### config.mk
export PLATFORM = ihp-sg13g2
export DESIGN_NAME = rgb_led_sequencer
export DESIGN_NICKNAME = d
export VERILOG_FILES = /design/src/rtl/rgb_led_sequencer.sv
export SDC_FILE = /design/constraint.sdc
export NUM_CORES = 1
export LEC_CHECK = 0
export ABC_AREA = 1
export BUFFER_PORTS_ARGS = -buffer_cell sg13g2_buf_2
export CAP_MARGIN = 20
export CORE_ASPECT_RATIO = 0.9
export CORE_MARGIN = 18
export CORE_UTILIZATION = 50
export DETAILED_ROUTE_END_ITERATION = 8
export GPL_TIMING_DRIVEN = 0
export PLACE_DENSITY_LB_ADDON = 0.15
export SYNTH_ARGS = -nofsm -noshare
export SYNTH_HDL_FRONTEND = slang
export SYNTH_SLANG_ARGS = --single-unit
### constraint.sdc
create_clock -name clock -period 1.8 [get_ports clock]
set_input_delay 0.36 -clock clock [delete_from_list [all_inputs] [get_ports clock]]
set_output_delay 0.36 -clock clock [all_outputs]
set_load 0.02 [all_outputs]
### src/rtl/rgb_led_sequencer.sv
// RGB LED sequencer: two debounced buttons drive a colour-mode FSM and a brightness level into a PWM stage.
// Optional AUTO colour-cycling mode is built only when RGB_LED_SEQ_AUTO_EN is defined.
module rgb_led_sequencer #(
    parameter int DEBOUNCE_CYCLES = 500000,
    parameter int PWM_BITS        = 8,
    parameter int STEP_CYCLES     = 50000000
) (
    input  logic       clock,
    input  logic       reset,
    input  logic       push_button0,
    input  logic       push_button1,
    output logic       led_red,
    output logic       led_green,
    output logic       led_blue,
    output logic [2:0] mode,
    output logic [1:0] level
);
    localparam int DB_W = $clog2(DEBOUNCE_CYCLES);
    localparam int STEP_W = $clog2(STEP_CYCLES);
    localparam logic [DB_W-1:0]     DB_LAST  = DB_W'(DEBOUNCE_CYCLES - 1);
    localparam logic [DB_W-1:0]     DB_ONE   = DB_W'(1);
    localparam logic [PWM_BITS-1:0] PWM_ONE  = PWM_BITS'(1);
    localparam logic [PWM_BITS-1:0] DUTY_MAX = {PWM_BITS{1'b1}};

    if (DEBOUNCE_CYCLES < 2 || PWM_BITS < 4 || PWM_BITS > 16 || STEP_CYCLES < 2) begin : g_bad_params
        $error("rgb_led_sequencer: parameter out of range");
    end

    typedef enum logic [2:0] {
        MODE_OFF   = 3'd0,
        MODE_RED   = 3'd1,
        MODE_GREEN = 3'd2,
        MODE_BLUE  = 3'd3,
        MODE_WHITE = 3'd4
`ifdef RGB_LED_SEQ_AUTO_EN
        , MODE_AUTO = 3'd5
`endif
    } mode_t;

    logic [1:0] raw;
    logic [1:0] press;
    assign raw = {push_button1, push_button0};

    genvar gi;
    for (gi = 0; gi < 2; gi++) begin : g_btn
        logic            sync1_reg, sync2_reg, stable_reg, press_reg;
        logic [DB_W-1:0] count_reg;

        always_ff @(posedge clock) begin
            if (reset) begin
                sync1_reg  <= 1'b0;
                sync2_reg  <= 1'b0;
                stable_reg <= 1'b0;
                press_reg  <= 1'b0;
                count_reg  <= '0;
            end else begin
                sync1_reg <= raw[gi];
                sync2_reg <= sync1_reg;
                press_reg <= 1'b0;
                if (sync2_reg == stable_reg) begin
                    count_reg <= '0;
                end else if (count_reg == DB_LAST) begin
                    // Level accepted; only a rising acceptance is a press event.
                    count_reg  <= '0;
                    stable_reg <= sync2_reg;
                    press_reg  <= sync2_reg;
                end else begin
                    count_reg <= count_reg + DB_ONE;
                end
            end
        end

        assign press[gi] = press_reg;
    end

    mode_t      mode_reg, mode_next;
    logic [1:0] level_reg;

    always_ff @(posedge clock) begin
        if (reset) begin
            mode_reg  <= MODE_OFF;
            level_reg <= 2'd3;
        end else begin
            mode_reg  <= mode_next;
            level_reg <= level_reg + {1'b0, press[1]};
        end
    end

    always_comb begin
        mode_next = mode_reg;
        if (press[0]) begin
            case (mode_reg)
                MODE_OFF:   mode_next = MODE_RED;
                MODE_RED:   mode_next = MODE_GREEN;
                MODE_GREEN: mode_next = MODE_BLUE;
                MODE_BLUE:  mode_next = MODE_WHITE;
`ifdef RGB_LED_SEQ_AUTO_EN
                MODE_WHITE: mode_next = MODE_AUTO;
`else
                MODE_WHITE: mode_next = MODE_OFF;
`endif
                default:    mode_next = MODE_OFF;
            endcase
        end
    end

    logic [2:0] mask_now;

`ifdef RGB_LED_SEQ_AUTO_EN
    logic [STEP_W-1:0] dwell_reg;
    logic [1:0]        auto_idx_reg;

    // Held at zero outside AUTO, so every entry restarts at red with a fresh dwell.
    always_ff @(posedge clock) begin
        if (reset || mode_reg != MODE_AUTO) begin
            dwell_reg    <= '0;
            auto_idx_reg <= 2'd0;
        end else if (dwell_reg == STEP_W'(STEP_CYCLES - 1)) begin
            dwell_reg    <= '0;
            auto_idx_reg <= (auto_idx_reg == 2'd2) ? 2'd0 : auto_idx_reg + 2'd1;
        end else begin
            dwell_reg <= dwell_reg + STEP_W'(1);
        end
    end
`endif

    always_comb begin
        mask_now = 3'b000;
        case (mode_reg)
            MODE_RED:   mask_now = 3'b100;
            MODE_GREEN: mask_now = 3'b010;
            MODE_BLUE:  mask_now = 3'b001;
            MODE_WHITE: mask_now = 3'b111;
`ifdef RGB_LED_SEQ_AUTO_EN
            MODE_AUTO:  mask_now = 3'b100 >> auto_idx_reg;
`endif
            default:    mask_now = 3'b000;
        endcase
    end

    // (2^N >> s) - 1 equals (2^N - 1) >> s, which avoids a wider intermediate.
    logic [PWM_BITS-1:0] duty_now, duty_eff, duty_lat_reg, pwm_cnt_reg;
    logic [2:0]          mask_eff, mask_lat_reg, led_next, led_reg;

    assign duty_now = DUTY_MAX >> (2'd3 - level_reg);
    assign duty_eff = (pwm_cnt_reg == '0) ? duty_now : duty_lat_reg;
    assign mask_eff = (pwm_cnt_reg == '0) ? mask_now : mask_lat_reg;

    for (gi = 0; gi < 3; gi++) begin : g_chan
        assign led_next[gi] = mask_eff[gi] && (pwm_cnt_reg < duty_eff);
    end

    always_ff @(posedge clock) begin
        if (reset) begin
            pwm_cnt_reg  <= '0;
            duty_lat_reg <= '0;
            mask_lat_reg <= 3'b000;
            led_reg      <= 3'b000;
        end else begin
            pwm_cnt_reg <= pwm_cnt_reg + PWM_ONE;
            if (pwm_cnt_reg == '0) begin
                duty_lat_reg <= duty_now;
                mask_lat_reg <= mask_now;
            end
            led_reg <= led_next;
        end
    end

    assign led_red   = led_reg[2];
    assign led_green = led_reg[1];
    assign led_blue  = led_reg[0];
    assign mode      = mode_reg;
    assign level     = level_reg;
endmodule

==> results of run 1 <==
metrics by stage:
step / hold slack, ps / instance area (um^2) / setup TNS [ps] / instances
2_1_floorplan: 246.4 / 6584 / 0 / 449
3_5_place_dp: 251.1 / 6735 / 0 / 467
4_1_cts: 165.8 / 7165 / 0 / 491
5_1_grt: 159.5 / 7417 / -353.7 / 522
6_report: 180.3 / 7417 / 0 / 522
3_3_place_gp: 247.6 / 6684 / 0 / 460
synth_stat cells, types with 5 or more instances:
cell      count  area (um^2)
nand3b_1      6        76.20
o21ai_1       8        72.58
nor2b_1      11        99.79
buf_1         8        58.06
nand3_1       7        63.50
nor4_1        5        54.43
inv_1        59        321.1
nand4_1      12        130.6
nor3_1       42        381.0
dfrbpq_1     73         3576
nor3_2        6        97.98
nor2_1       64        464.5
nand2_1      32        232.2
a21oi_1      24        217.7
placed cells by master (no fill, tap or decap):
cell      count
buf_1        41
dfrbpq_1     71
inv_1        66
a22oi_1       3
and2_1        3
buf_4         1
nand2_1      32
nand3b_1      6
a21oi_2       1
nor2_2        1
o21ai_1       8
nor4_1        5
buf_8        16
nand2_2       2
nor3_2        8
and3_1        1
nand4_1      12
nor2_1       64
nand3_1       7
nor3_1       40
a21oi_1      24
buf_2        16
xnor2_1       2
nand2b_1      3
dfrbpq_2      2
or2_1         2
nor2b_1      11
xor2_1        1
tiehi        73
timing repair:
item	in CTS	in global routing
endpoints found under the setup margin	0	12
setup buffers	0	31
resized for setup	0	7
cell families after synthesis:
group	share of synthesized area [%]
AOI/OAI and AO/OA	5.565
buffers and inverters	6.256
and+or+nand+nor	28.35
other	0.1197
DFF	59.00
xor gates and xnor gates	0.7184
layer usage:
metal	global-route usage (%)	routed length, um	share of wire, %
Metal2	14.93	4920	57
Metal3	8.828	3547	41
Metal4	0	94	1.1
Metal5	0	0	0
final cells by class:
class	instances	area share [%]
clock buffers	17	5.284
multi-input cells	236	28.50
inverters	59	4.330
clock inverters	7	0.5137
flip-flops and latches	73	48.26
plain buffers	8	0.7828
repair buffers	49	5.186
tie cells	73	7.143
how the worst min path moves through the flow:
stage	start	end	slack [ps]	cells past startpoint
2_1_floorplan	g_btn[0].sync1_reg	g_btn[0].sync2_reg	250	1
3_3_place_gp	g_btn[0].sync1_reg	g_btn[0].sync2_reg	250	1
3_5_place_dp	g_btn[1].sync1_reg	g_btn[1].sync2_reg	250	1
4_1_cts	push_button0	g_btn[0].sync1_reg	170	2
5_1_grt	push_button0	g_btn[0].sync1_reg	160	2
6_report	push_button0	g_btn[0].sync1_reg	180	2
power breakdown:
group          internal (mW)  total, mW  switching [mW]
registers               2.24       2.24         0.00901
clock network          0.680       1.10           0.423
logic                 0.0372      0.113          0.0754
total                   2.95       3.46           0.508
==> metrics.cfg, run 1 <==
[route]
drt_wl_total_um = 8563
drt_pre_antenna_iters = 4
drcViolationCount = 0
num_vias = 2600
ant_nets = 0
drt-vias-per-instance = 4.981
drt_iter0_markers = 135
wl_per_cell_um = 16.40

[timing]
tightest_slew_ps = 202.6
drv_fanout = 1
post-route-period-util_pct = 96.20
drv_slew = 0
skew_ps = 5.057
period_needed_ps = 1732
fmax_ghz = 0.5775
slew_headroom_pct = 91.92
finalHoldViolations = 0
setup_viol = 0
rsz0062_at_grt = true
setup_slack_ps = 68.46

[clocking]
insertion_delay_ps = 330
clockRootBuffer = buf_4
cts_buffers = 17
cts_max_level = 4
cts.reportedPaths.clkPinSlew_ps = 30
cts_tree = done
cts_hold_buf = 0
cts_sinks = 73
cts.path.max_buffers = 2

[global_route]
overflow = 0
grt_pass1_wl_um = 14250
grt_max_degree = 17
track_usage_pct = 5.732
grt_pass1_vias = 2588
antenna_found_initial = 0

[setup_path]
cp_num_cells = 20
critPathMaxFanout = 3
critPathCaptureType = flop
rrSetupSlack_ps = 70
critPathMaxStageDelay_ps = 190
required_ps = 2000
cpMaxStageDelayCell = dfrbpq_2
worstReg2RegStart = g_btn[0].count_reg[1]
cp_common_cell = buf_1
r2r-end = g_btn[0].count_reg[3]
cp-endpoint = g_btn[0].count_reg[3]
critical_path.startpoint = g_btn[0].count_reg[1]
critical_path_class = reg2reg
cp-start-kind = flop
worstPathArrival_ps = 1930
crit_chain = nand3_1 -> buf_1 -> buf_1 -> buf_1 -> buf_1 -> buf_1 -> buf_1 -> buf_1 -> buf_1 -> buf_1 -> buf_1 -> buf_1 -> buf_1 -> buf_1 -> buf_1 -> buf_1 -> buf_1 -> inv_1 -> nor2_1 -> nor3_1
crit_family = buffers and inverters
rr_worst_depth = 20
crit_buf_inv = 17

[outcome]
status = complete, but fails checks
violations = max-fanout violations

[synthesis]
ys.flop_type = dfrbpq_1
syn_inst = 377
syn_area_um2 = 6062
seq_area_frac_synth_pct = 59.00
yosysWarnings = 1
ys_ff_latch = 73
synth.distinct_cells = 25
avgSynthCellArea_um2 = 16.08

[floorplanning]
floorplan.initialDensity_pct = 51.34
die_h_um = 140.5
taps = 0
rows = 27
die_w_um = 152.1
ios = 12
core_um2 = 11810
die_area_um2 = 21360

[pwr]
powerDensity_nw_per_um2 = 466.7
p_leak_nw = 304.6
max-vdd-ir-drop_uv = 4956
p_total_mw = 3.461

[cells_and_area]
nNetsFinal = 521
utilization_pct = 62.82
num_antenna_cells = 0
regArea_um2 = 3580
largest_reg_flops = 38
layout-drive-gt1-share_pct = 9.004
multi_input_area_um2 = 2114
syn_to_final_growth_pct = 22.36
fillers = 610

[placement]
dp_hpwl_um = 6108
gp_congestion = 0.4514
io_buffers = 11
dp_slack_ps = 67.40

[min_path]
holdCritPathClass = in2reg

[run]
drv_cap = 0

Power figures use the tool's default switching activity.
==> inputs of run 2 (changes only) <==
--- a/config.mk
+++ b/config.mk
@@ -10,7 +10,7 @@
 export CAP_MARGIN = 20
 export CORE_ASPECT_RATIO = 0.9
 export CORE_MARGIN = 18
-export CORE_UTILIZATION = 50
+export CORE_UTILIZATION = 30
 export DETAILED_ROUTE_END_ITERATION = 8
 export GPL_TIMING_DRIVEN = 0
 export PLACE_DENSITY_LB_ADDON = 0.15
==> run 2 against run 1 <==
  * The run still ends with max-fanout violations unresolved
  * Design area increased by 2.7%
  * Utilization decreased by 24 points
  * Sequential power about the same
  * Critical endpoint is now g_btn[1].count_reg[18]
  * Die area increased by 49%
  * Combinational power about the same
  * Clock power increased by 71%
  * Routed wire length decreased by 2.2%
  * Clock-buffer cell count unchanged
  * First-iteration DRC count decreased by 55%
  * Fmax increased by 6.5%
  * Critical path depth decreased by 9
  * Largest cell class unchanged
  * Sequential cell count unchanged
==> metrics.cfg, run 2 (synthesis gave the netlist of run 1 again) <==
[timing]
setup_slack_ps = 174.6  ; +106.1 ps
hold_ws_ps = 220.2  ; +39.94 ps
finalHoldViolations = 0  ; unchanged
drv_fanout = 1  ; unchanged
setup_viol = 0  ; unchanged
fmax_ghz = 0.6152  ; +6.5%
period_needed_ps = 1625  ; -106.1 ps
skew_ps = 5.156  ; +0.09958 ps
tightest_slew_ps = 189.0  ; -13.62 ps
post-route-period-util_pct = 90.30  ; -5.9 points
drv_slew = 0  ; unchanged
slew_headroom_pct = 92.46  ; +0.54 points

[floorplanning]
die_h_um = 170.9  ; +22%
ios = 12  ; unchanged
floorplan.initialDensity_pct = 30.69  ; -21 points
die_area_um2 = 31750  ; +49%
rows = 35  ; +30%
core_um2 = 19750  ; +67%
die_w_um = 185.8  ; +22%
taps = 0  ; unchanged

[route]
num_vias = 2521  ; -3.0%
drt_iter0_markers = 61  ; -55%
wl_per_cell_um = 16.71  ; +1.9%
drcViolationCount = 0  ; unchanged
drt_wl_total_um = 8373  ; -2.2%
drt-vias-per-instance = 5.032  ; +1.0%
drt_pre_antenna_iters = 4  ; unchanged
ant_nets = 0  ; unchanged

[clocking]
insertion_delay_ps = 290  ; -40 ps
cts_hold_buf = 0  ; unchanged
cts_tree = done
cts.reportedPaths.clkPinSlew_ps = 30  ; about the same
cts_buffers = 17  ; unchanged
cts.path.max_buffers = 2  ; unchanged
clockRootBuffer = buf_8
cts_max_level = 4  ; unchanged
cts_sinks = 73  ; unchanged

[global_route]
grt_pass1_wl_um = 14030  ; -1.5%
overflow = 0  ; unchanged
track_usage_pct = 3.912  ; -1.8 points
grt_max_degree = 17  ; unchanged
grt_pass1_vias = 2556  ; -1.2%
antenna_found_initial = 0  ; unchanged

[setup_path]
required_ps = 1970  ; -30 ps
critPathCaptureType = flop
r2r-end = g_btn[1].count_reg[18]
worstReg2RegStart = g_btn[1].count_reg[2]
cp-start-kind = flop
cp-endpoint = g_btn[1].count_reg[18]
critPathMaxFanout = 4  ; +1
critical_path_class = reg2reg
rrSetupSlack_ps = 170  ; +110 ps
rr_worst_depth = 11  ; -45%
worstPathArrival_ps = 1790  ; -140 ps
critical_path.startpoint = g_btn[1].count_reg[2]

[placement]
place_area_um2 = 6735  ; unchanged
dp_hpwl_um = 6121  ; +0.22%
dp_slack_ps = 78.77  ; +11.37 ps
io_buffers = 11  ; unchanged
gp_congestion = 0.4464  ; -1.1%

[run]
drv_cap = 0  ; unchanged

[cells_and_area]
nNetsFinal = 500  ; -4.0%
syn_to_final_growth_pct = 25.68
mostFrequentLayoutCells = 73 x dfrbpq_1, 73 x tiehi, 66 x inv_1
largest_reg_flops = 38  ; unchanged
num_antenna_cells = 0  ; unchanged
layout-drive-gt1-share_pct = 8.782  ; -0.22 points
design_area_um2 = 7619  ; +2.7%

[pwr]
p_total_mw = 4.244  ; +23%
powerDensity_nw_per_um2 = 557.0  ; +19%
max-vdd-ir-drop_uv = 9182  ; +85%
p_leak_nw = 789.9  ; +160%

[min_path]
holdCritPathClass = in2reg
holdPathStages = 2  ; unchanged

[outcome]
violations = max-fanout violations
status = complete, but fails checks

## run 2: cell type report
type	instances	area, um^2
flip-flops and latches	73	3576
inverters	59	321.1
clock inverters	7	38.10
tie cells	73	529.8
clock buffers	17	749.3
plain buffers	8	58.06
fillers	1252	12130
repair buffers	28	228.6
multi-input cells	236	2117
## run 2: critical path: stages, from the launching register on
cell and delay, ps:
dfrbpq_1 200, nand3_1 90, nor2b_1 120, nand4_1 190
nor3_2 160, nand4_1 180, nor3_2 170, nand2_1 100
nor2_2 90, nand2_1 80, nand2_1 40, nor2b_1 90
## run 2: worst min-delay path by stage
stage | from | end | slack, ps
3_3_place_gp | g_btn[0].sync1_reg | g_btn[0].sync2_reg | 250
6_report | push_button1 | g_btn[1].sync1_reg | 220
5_1_grt | push_button1 | g_btn[1].sync1_reg | 200
4_1_cts | push_button1 | g_btn[1].sync1_reg | 210
3_5_place_dp | g_btn[0].sync1_reg | g_btn[0].sync2_reg | 250
2_1_floorplan | g_btn[0].sync1_reg | g_btn[0].sync2_reg | 250
## run 2: metal layers
metal	routed length, um	up-vias	GRT usage [%]
Metal1	-	1459	-
Metal2	4247	1054	8.738
Metal3	4067	8	7.036
Metal4	58	0	0.02842
Metal5	0	-	0
## run 2: repair_timing
| action | 4_1_cts | 5_1_grt |
|---|---|---|
| setup endpoints to repair | 0 | 13 |
| setup buffers | 0 | 10 |
| resized for setup | 0 | 4 |
## run 2: metrics by stage
stage | utilization, % | instances | TNS (ps)
final | 38.58 | 501 | 0
after global routing | 38.58 | 501 | -23.18
after CTS | 38.09 | 491 | 0
after detailed placement | 34.10 | 467 | 0
after global placement | 33.84 | 460 | 0
after floorplan | - | 449 | 0
## run 2: where the power goes
part	total, mW	internal, mW	switching [mW]
registers	2.25	2.24	0.00897
logic	0.113	0.0369	0.0760
clock network	1.88	1.34	0.544
total	4.24	3.61	0.629
==> inputs of run 3 (changes only) <==
--- a/config.mk
+++ b/config.mk
@@ -8,6 +8,8 @@
 export ABC_AREA = 1
 export BUFFER_PORTS_ARGS = -buffer_cell sg13g2_buf_2
 export CAP_MARGIN = 20
+export CELL_PAD_IN_SITES_DETAIL_PLACEMENT = 1
+export CELL_PAD_IN_SITES_GLOBAL_PLACEMENT = 2
 export CORE_ASPECT_RATIO = 0.9
 export CORE_MARGIN = 18
 export CORE_UTILIZATION = 30
==> constraint.sdc (replaced) <==
create_clock -name clock -period 1.76 [get_ports clock]
set_input_delay 0.352 -clock clock [delete_from_list [all_inputs] [get_ports clock]]
set_output_delay 0.352 -clock clock [all_outputs]
set_load 0.02 [all_outputs]
==> run 3 against run 2 <==
  * The flow finishes with violations (max-fanout violations, negative setup slack)
  * Die area did not move
  * Power rose by 2.8%
  * Non-clock buffer count rose by 24
  * Sequential share of layout area fell by 1.2 points
  * Hold slack improved by 0.89 ps
  * Combinational power rose by 5%
  * Fmax fell by 12%
  * Largest power group unchanged
==> metrics.cfg, run 3 (synthesis gave the netlist of run 1 again) <==
[setup_path]
critical_path_class = reg2reg
critPathMaxFanout = 3  ; -1
cp-start-kind = flop
worstPathArrival_ps = 2010  ; +220 ps
critPathCaptureType = flop
required_ps = 1930  ; -40 ps

[placement]
dp_hpwl_um = 7102  ; +16%
io_buffers = 11  ; unchanged
dpl.cell_count = 467  ; unchanged
place_area_um2 = 6735  ; unchanged
gp_congestion = 0.4464  ; unchanged

[timing]
hold_ws_ps = 221.1  ; +0.8930 ps
rsz0062_at_grt = true
slew_headroom_pct = 92.12  ; -0.35 points
fmax_ghz = 0.5428  ; -12%
skew_ps = 24.82  ; +19.66 ps
tightest_slew_ps = 197.7  ; +8.693 ps
drv_fanout = 1  ; unchanged
tns_ps = -99.31  ; -99.31 ps
post-route-period-util_pct = 104.7  ; +14 points
setup_slack_ps = -82.24  ; -256.8 ps
period_needed_ps = 1842  ; +216.8 ps
setup_viol = 2  ; +2
finalHoldViolations = 0  ; unchanged
drv_slew = 0  ; unchanged

[cells_and_area]
stdcell_count = 525  ; +4.8%
fillers = 1407  ; +12%
final_common_cell = tiehi
nNetsFinal = 524  ; +4.8%
largest_reg_flops = 38  ; unchanged
layout-drive-gt1-share_pct = 10.67  ; +1.9 points
syn_to_final_growth_pct = 29.06
num_antenna_cells = 0  ; unchanged
design_area_um2 = 7824  ; +2.7%
mostFrequentLayoutCells = 73 x tiehi, 70 x dfrbpq_1, 64 x inv_1

[clocking]
cts_buffers = 17  ; unchanged
cts.path.max_buffers = 2  ; unchanged
cts_tree = done
cts_sinks = 73  ; unchanged
clockRootBuffer = buf_8
insertion_delay_ps = 310  ; +20 ps
cts_max_level = 4  ; unchanged
cts.reportedPaths.clkPinSlew_ps = 30  ; about the same
cts_hold_buf = 0  ; unchanged

[global_route]
antenna_found_initial = 0  ; unchanged
grt_pass1_wl_um = 16080  ; +15%
track_usage_pct = 4.524  ; +0.61 points
grt_max_degree = 17  ; unchanged
grt_pass1_vias = 2722  ; +6.5%
overflow = 0  ; unchanged

[route]
wl_per_cell_um = 19.32  ; +16%
drt-vias-per-instance = 4.964  ; -1.4%
ant_nets = 0  ; unchanged
drcViolationCount = 0  ; unchanged
num_vias = 2606  ; +3.4%
drt_iter0_markers = 79  ; +30%
drt_wl_total_um = 10140  ; +21%
drt_pre_antenna_iters = 4  ; unchanged

[floorplanning]
die_h_um = 170.9  ; unchanged
taps = 0  ; unchanged
ios = 12  ; unchanged
die_w_um = 185.8  ; unchanged
die_area_um2 = 31750  ; unchanged
floorplan.initialDensity_pct = 30.69  ; unchanged
core_um2 = 19750  ; unchanged
rows = 35  ; unchanged

[outcome]
status = complete, but fails checks
violations = max-fanout violations, negative setup slack

[pwr]
max-vdd-ir-drop_uv = 4493  ; -51%
p_leak_nw = 734.1  ; -7.1%
powerDensity_nw_per_um2 = 557.5  ; about the same
p_total_mw = 4.362  ; +2.8%

[run]
drv_cap = 0  ; unchanged

[min_path]
holdCritPathClass = in2reg

==> run 3: changes by cell type in the layout (fill, tap and decap cells not counted) <==
cell,delta
nor2_2,+2
nor2b_1,-2
buf_2,+2
inv_2,+2
inv_1,-2
buf_1,+22
nand2_2,+1
nand2_1,-1
nor2_1,-2
dfrbpq_1,-3
dfrbpq_2,+3
nor2b_2,+2
==> run 3: final cells by class <==
| cell class | instances | area (um^2) | share of cell area, % |
|---|---|---|---|
| tie cells | 73 | 529.8 | 6.772 |
| clock buffers | 17 | 749.3 | 9.578 |
| inverters | 59 | 324.8 | 4.151 |
| repair buffers | 52 | 406.4 | 5.195 |
| multi-input cells | 236 | 2136 | 27.30 |
| clock inverters | 7 | 38.10 | 0.4870 |
| flip-flops and latches | 73 | 3582 | 45.78 |
| plain buffers | 8 | 58.06 | 0.7421 |
==> run 3: path summary, 6_finish.rpt <==
path                               from                     to  slack [ps]  cells after the start
hold reg to reg      g_btn[0].sync1_reg     g_btn[0].sync2_reg         260                      1
hold / removal             push_button1     g_btn[1].sync1_reg         220                      2
setup / recovery  g_btn[0].count_reg[2]  g_btn[0].count_reg[3]         -80                     21
setup reg to reg  g_btn[0].count_reg[2]  g_btn[0].count_reg[3]         -80                     21
==> run 3: timing repair <==
item | CTS | global route
hold endpoints to repair | 0 | 0
setup endpoints to repair | 4 | 16
gates resized for setup | 1 | 15
setup buffers | 4 | 30
pin swaps | 3 | 11
==> run 3: through the flow <==
stage                     worst slack, ps  utilization (%)
after floorplan                     288.2                -
after global placement             -7.094            33.84
after detailed placement           -45.13            34.10
after CTS                           25.64            38.28
after global routing               -229.0            39.61
final                              -82.24            39.61
==> run 3: worst max-delay path: stages (launching register included) <==
cell	delay [ps]
dfrbpq_2	190
nand3_1	140
buf_1	100
buf_1	70
buf_1	60
buf_1	60
buf_1	70
buf_1	80
buf_1	70
buf_1	70
buf_1	70
buf_1	80
buf_1	60
buf_1	70
buf_1	70
buf_1	60
buf_1	60
buf_1	80
buf_1	90
inv_2	40
nor2_2	30
nor3_1	100
==> run 3: metal layers <==
layer / routed length (um) / global-route usage, %
Metal5: 0 / 0
Metal3: 4506 / 7.578
Metal2: 5552 / 10.86
Metal4: 83 / 0
==> run 3: report_power, final <==
part,switching (mW),total (mW),internal (mW)
combinational,0.0807,0.119,0.0381
clock,0.572,1.94,1.37
sequential,0.00932,2.30,2.29
total,0.662,4.36,3.70
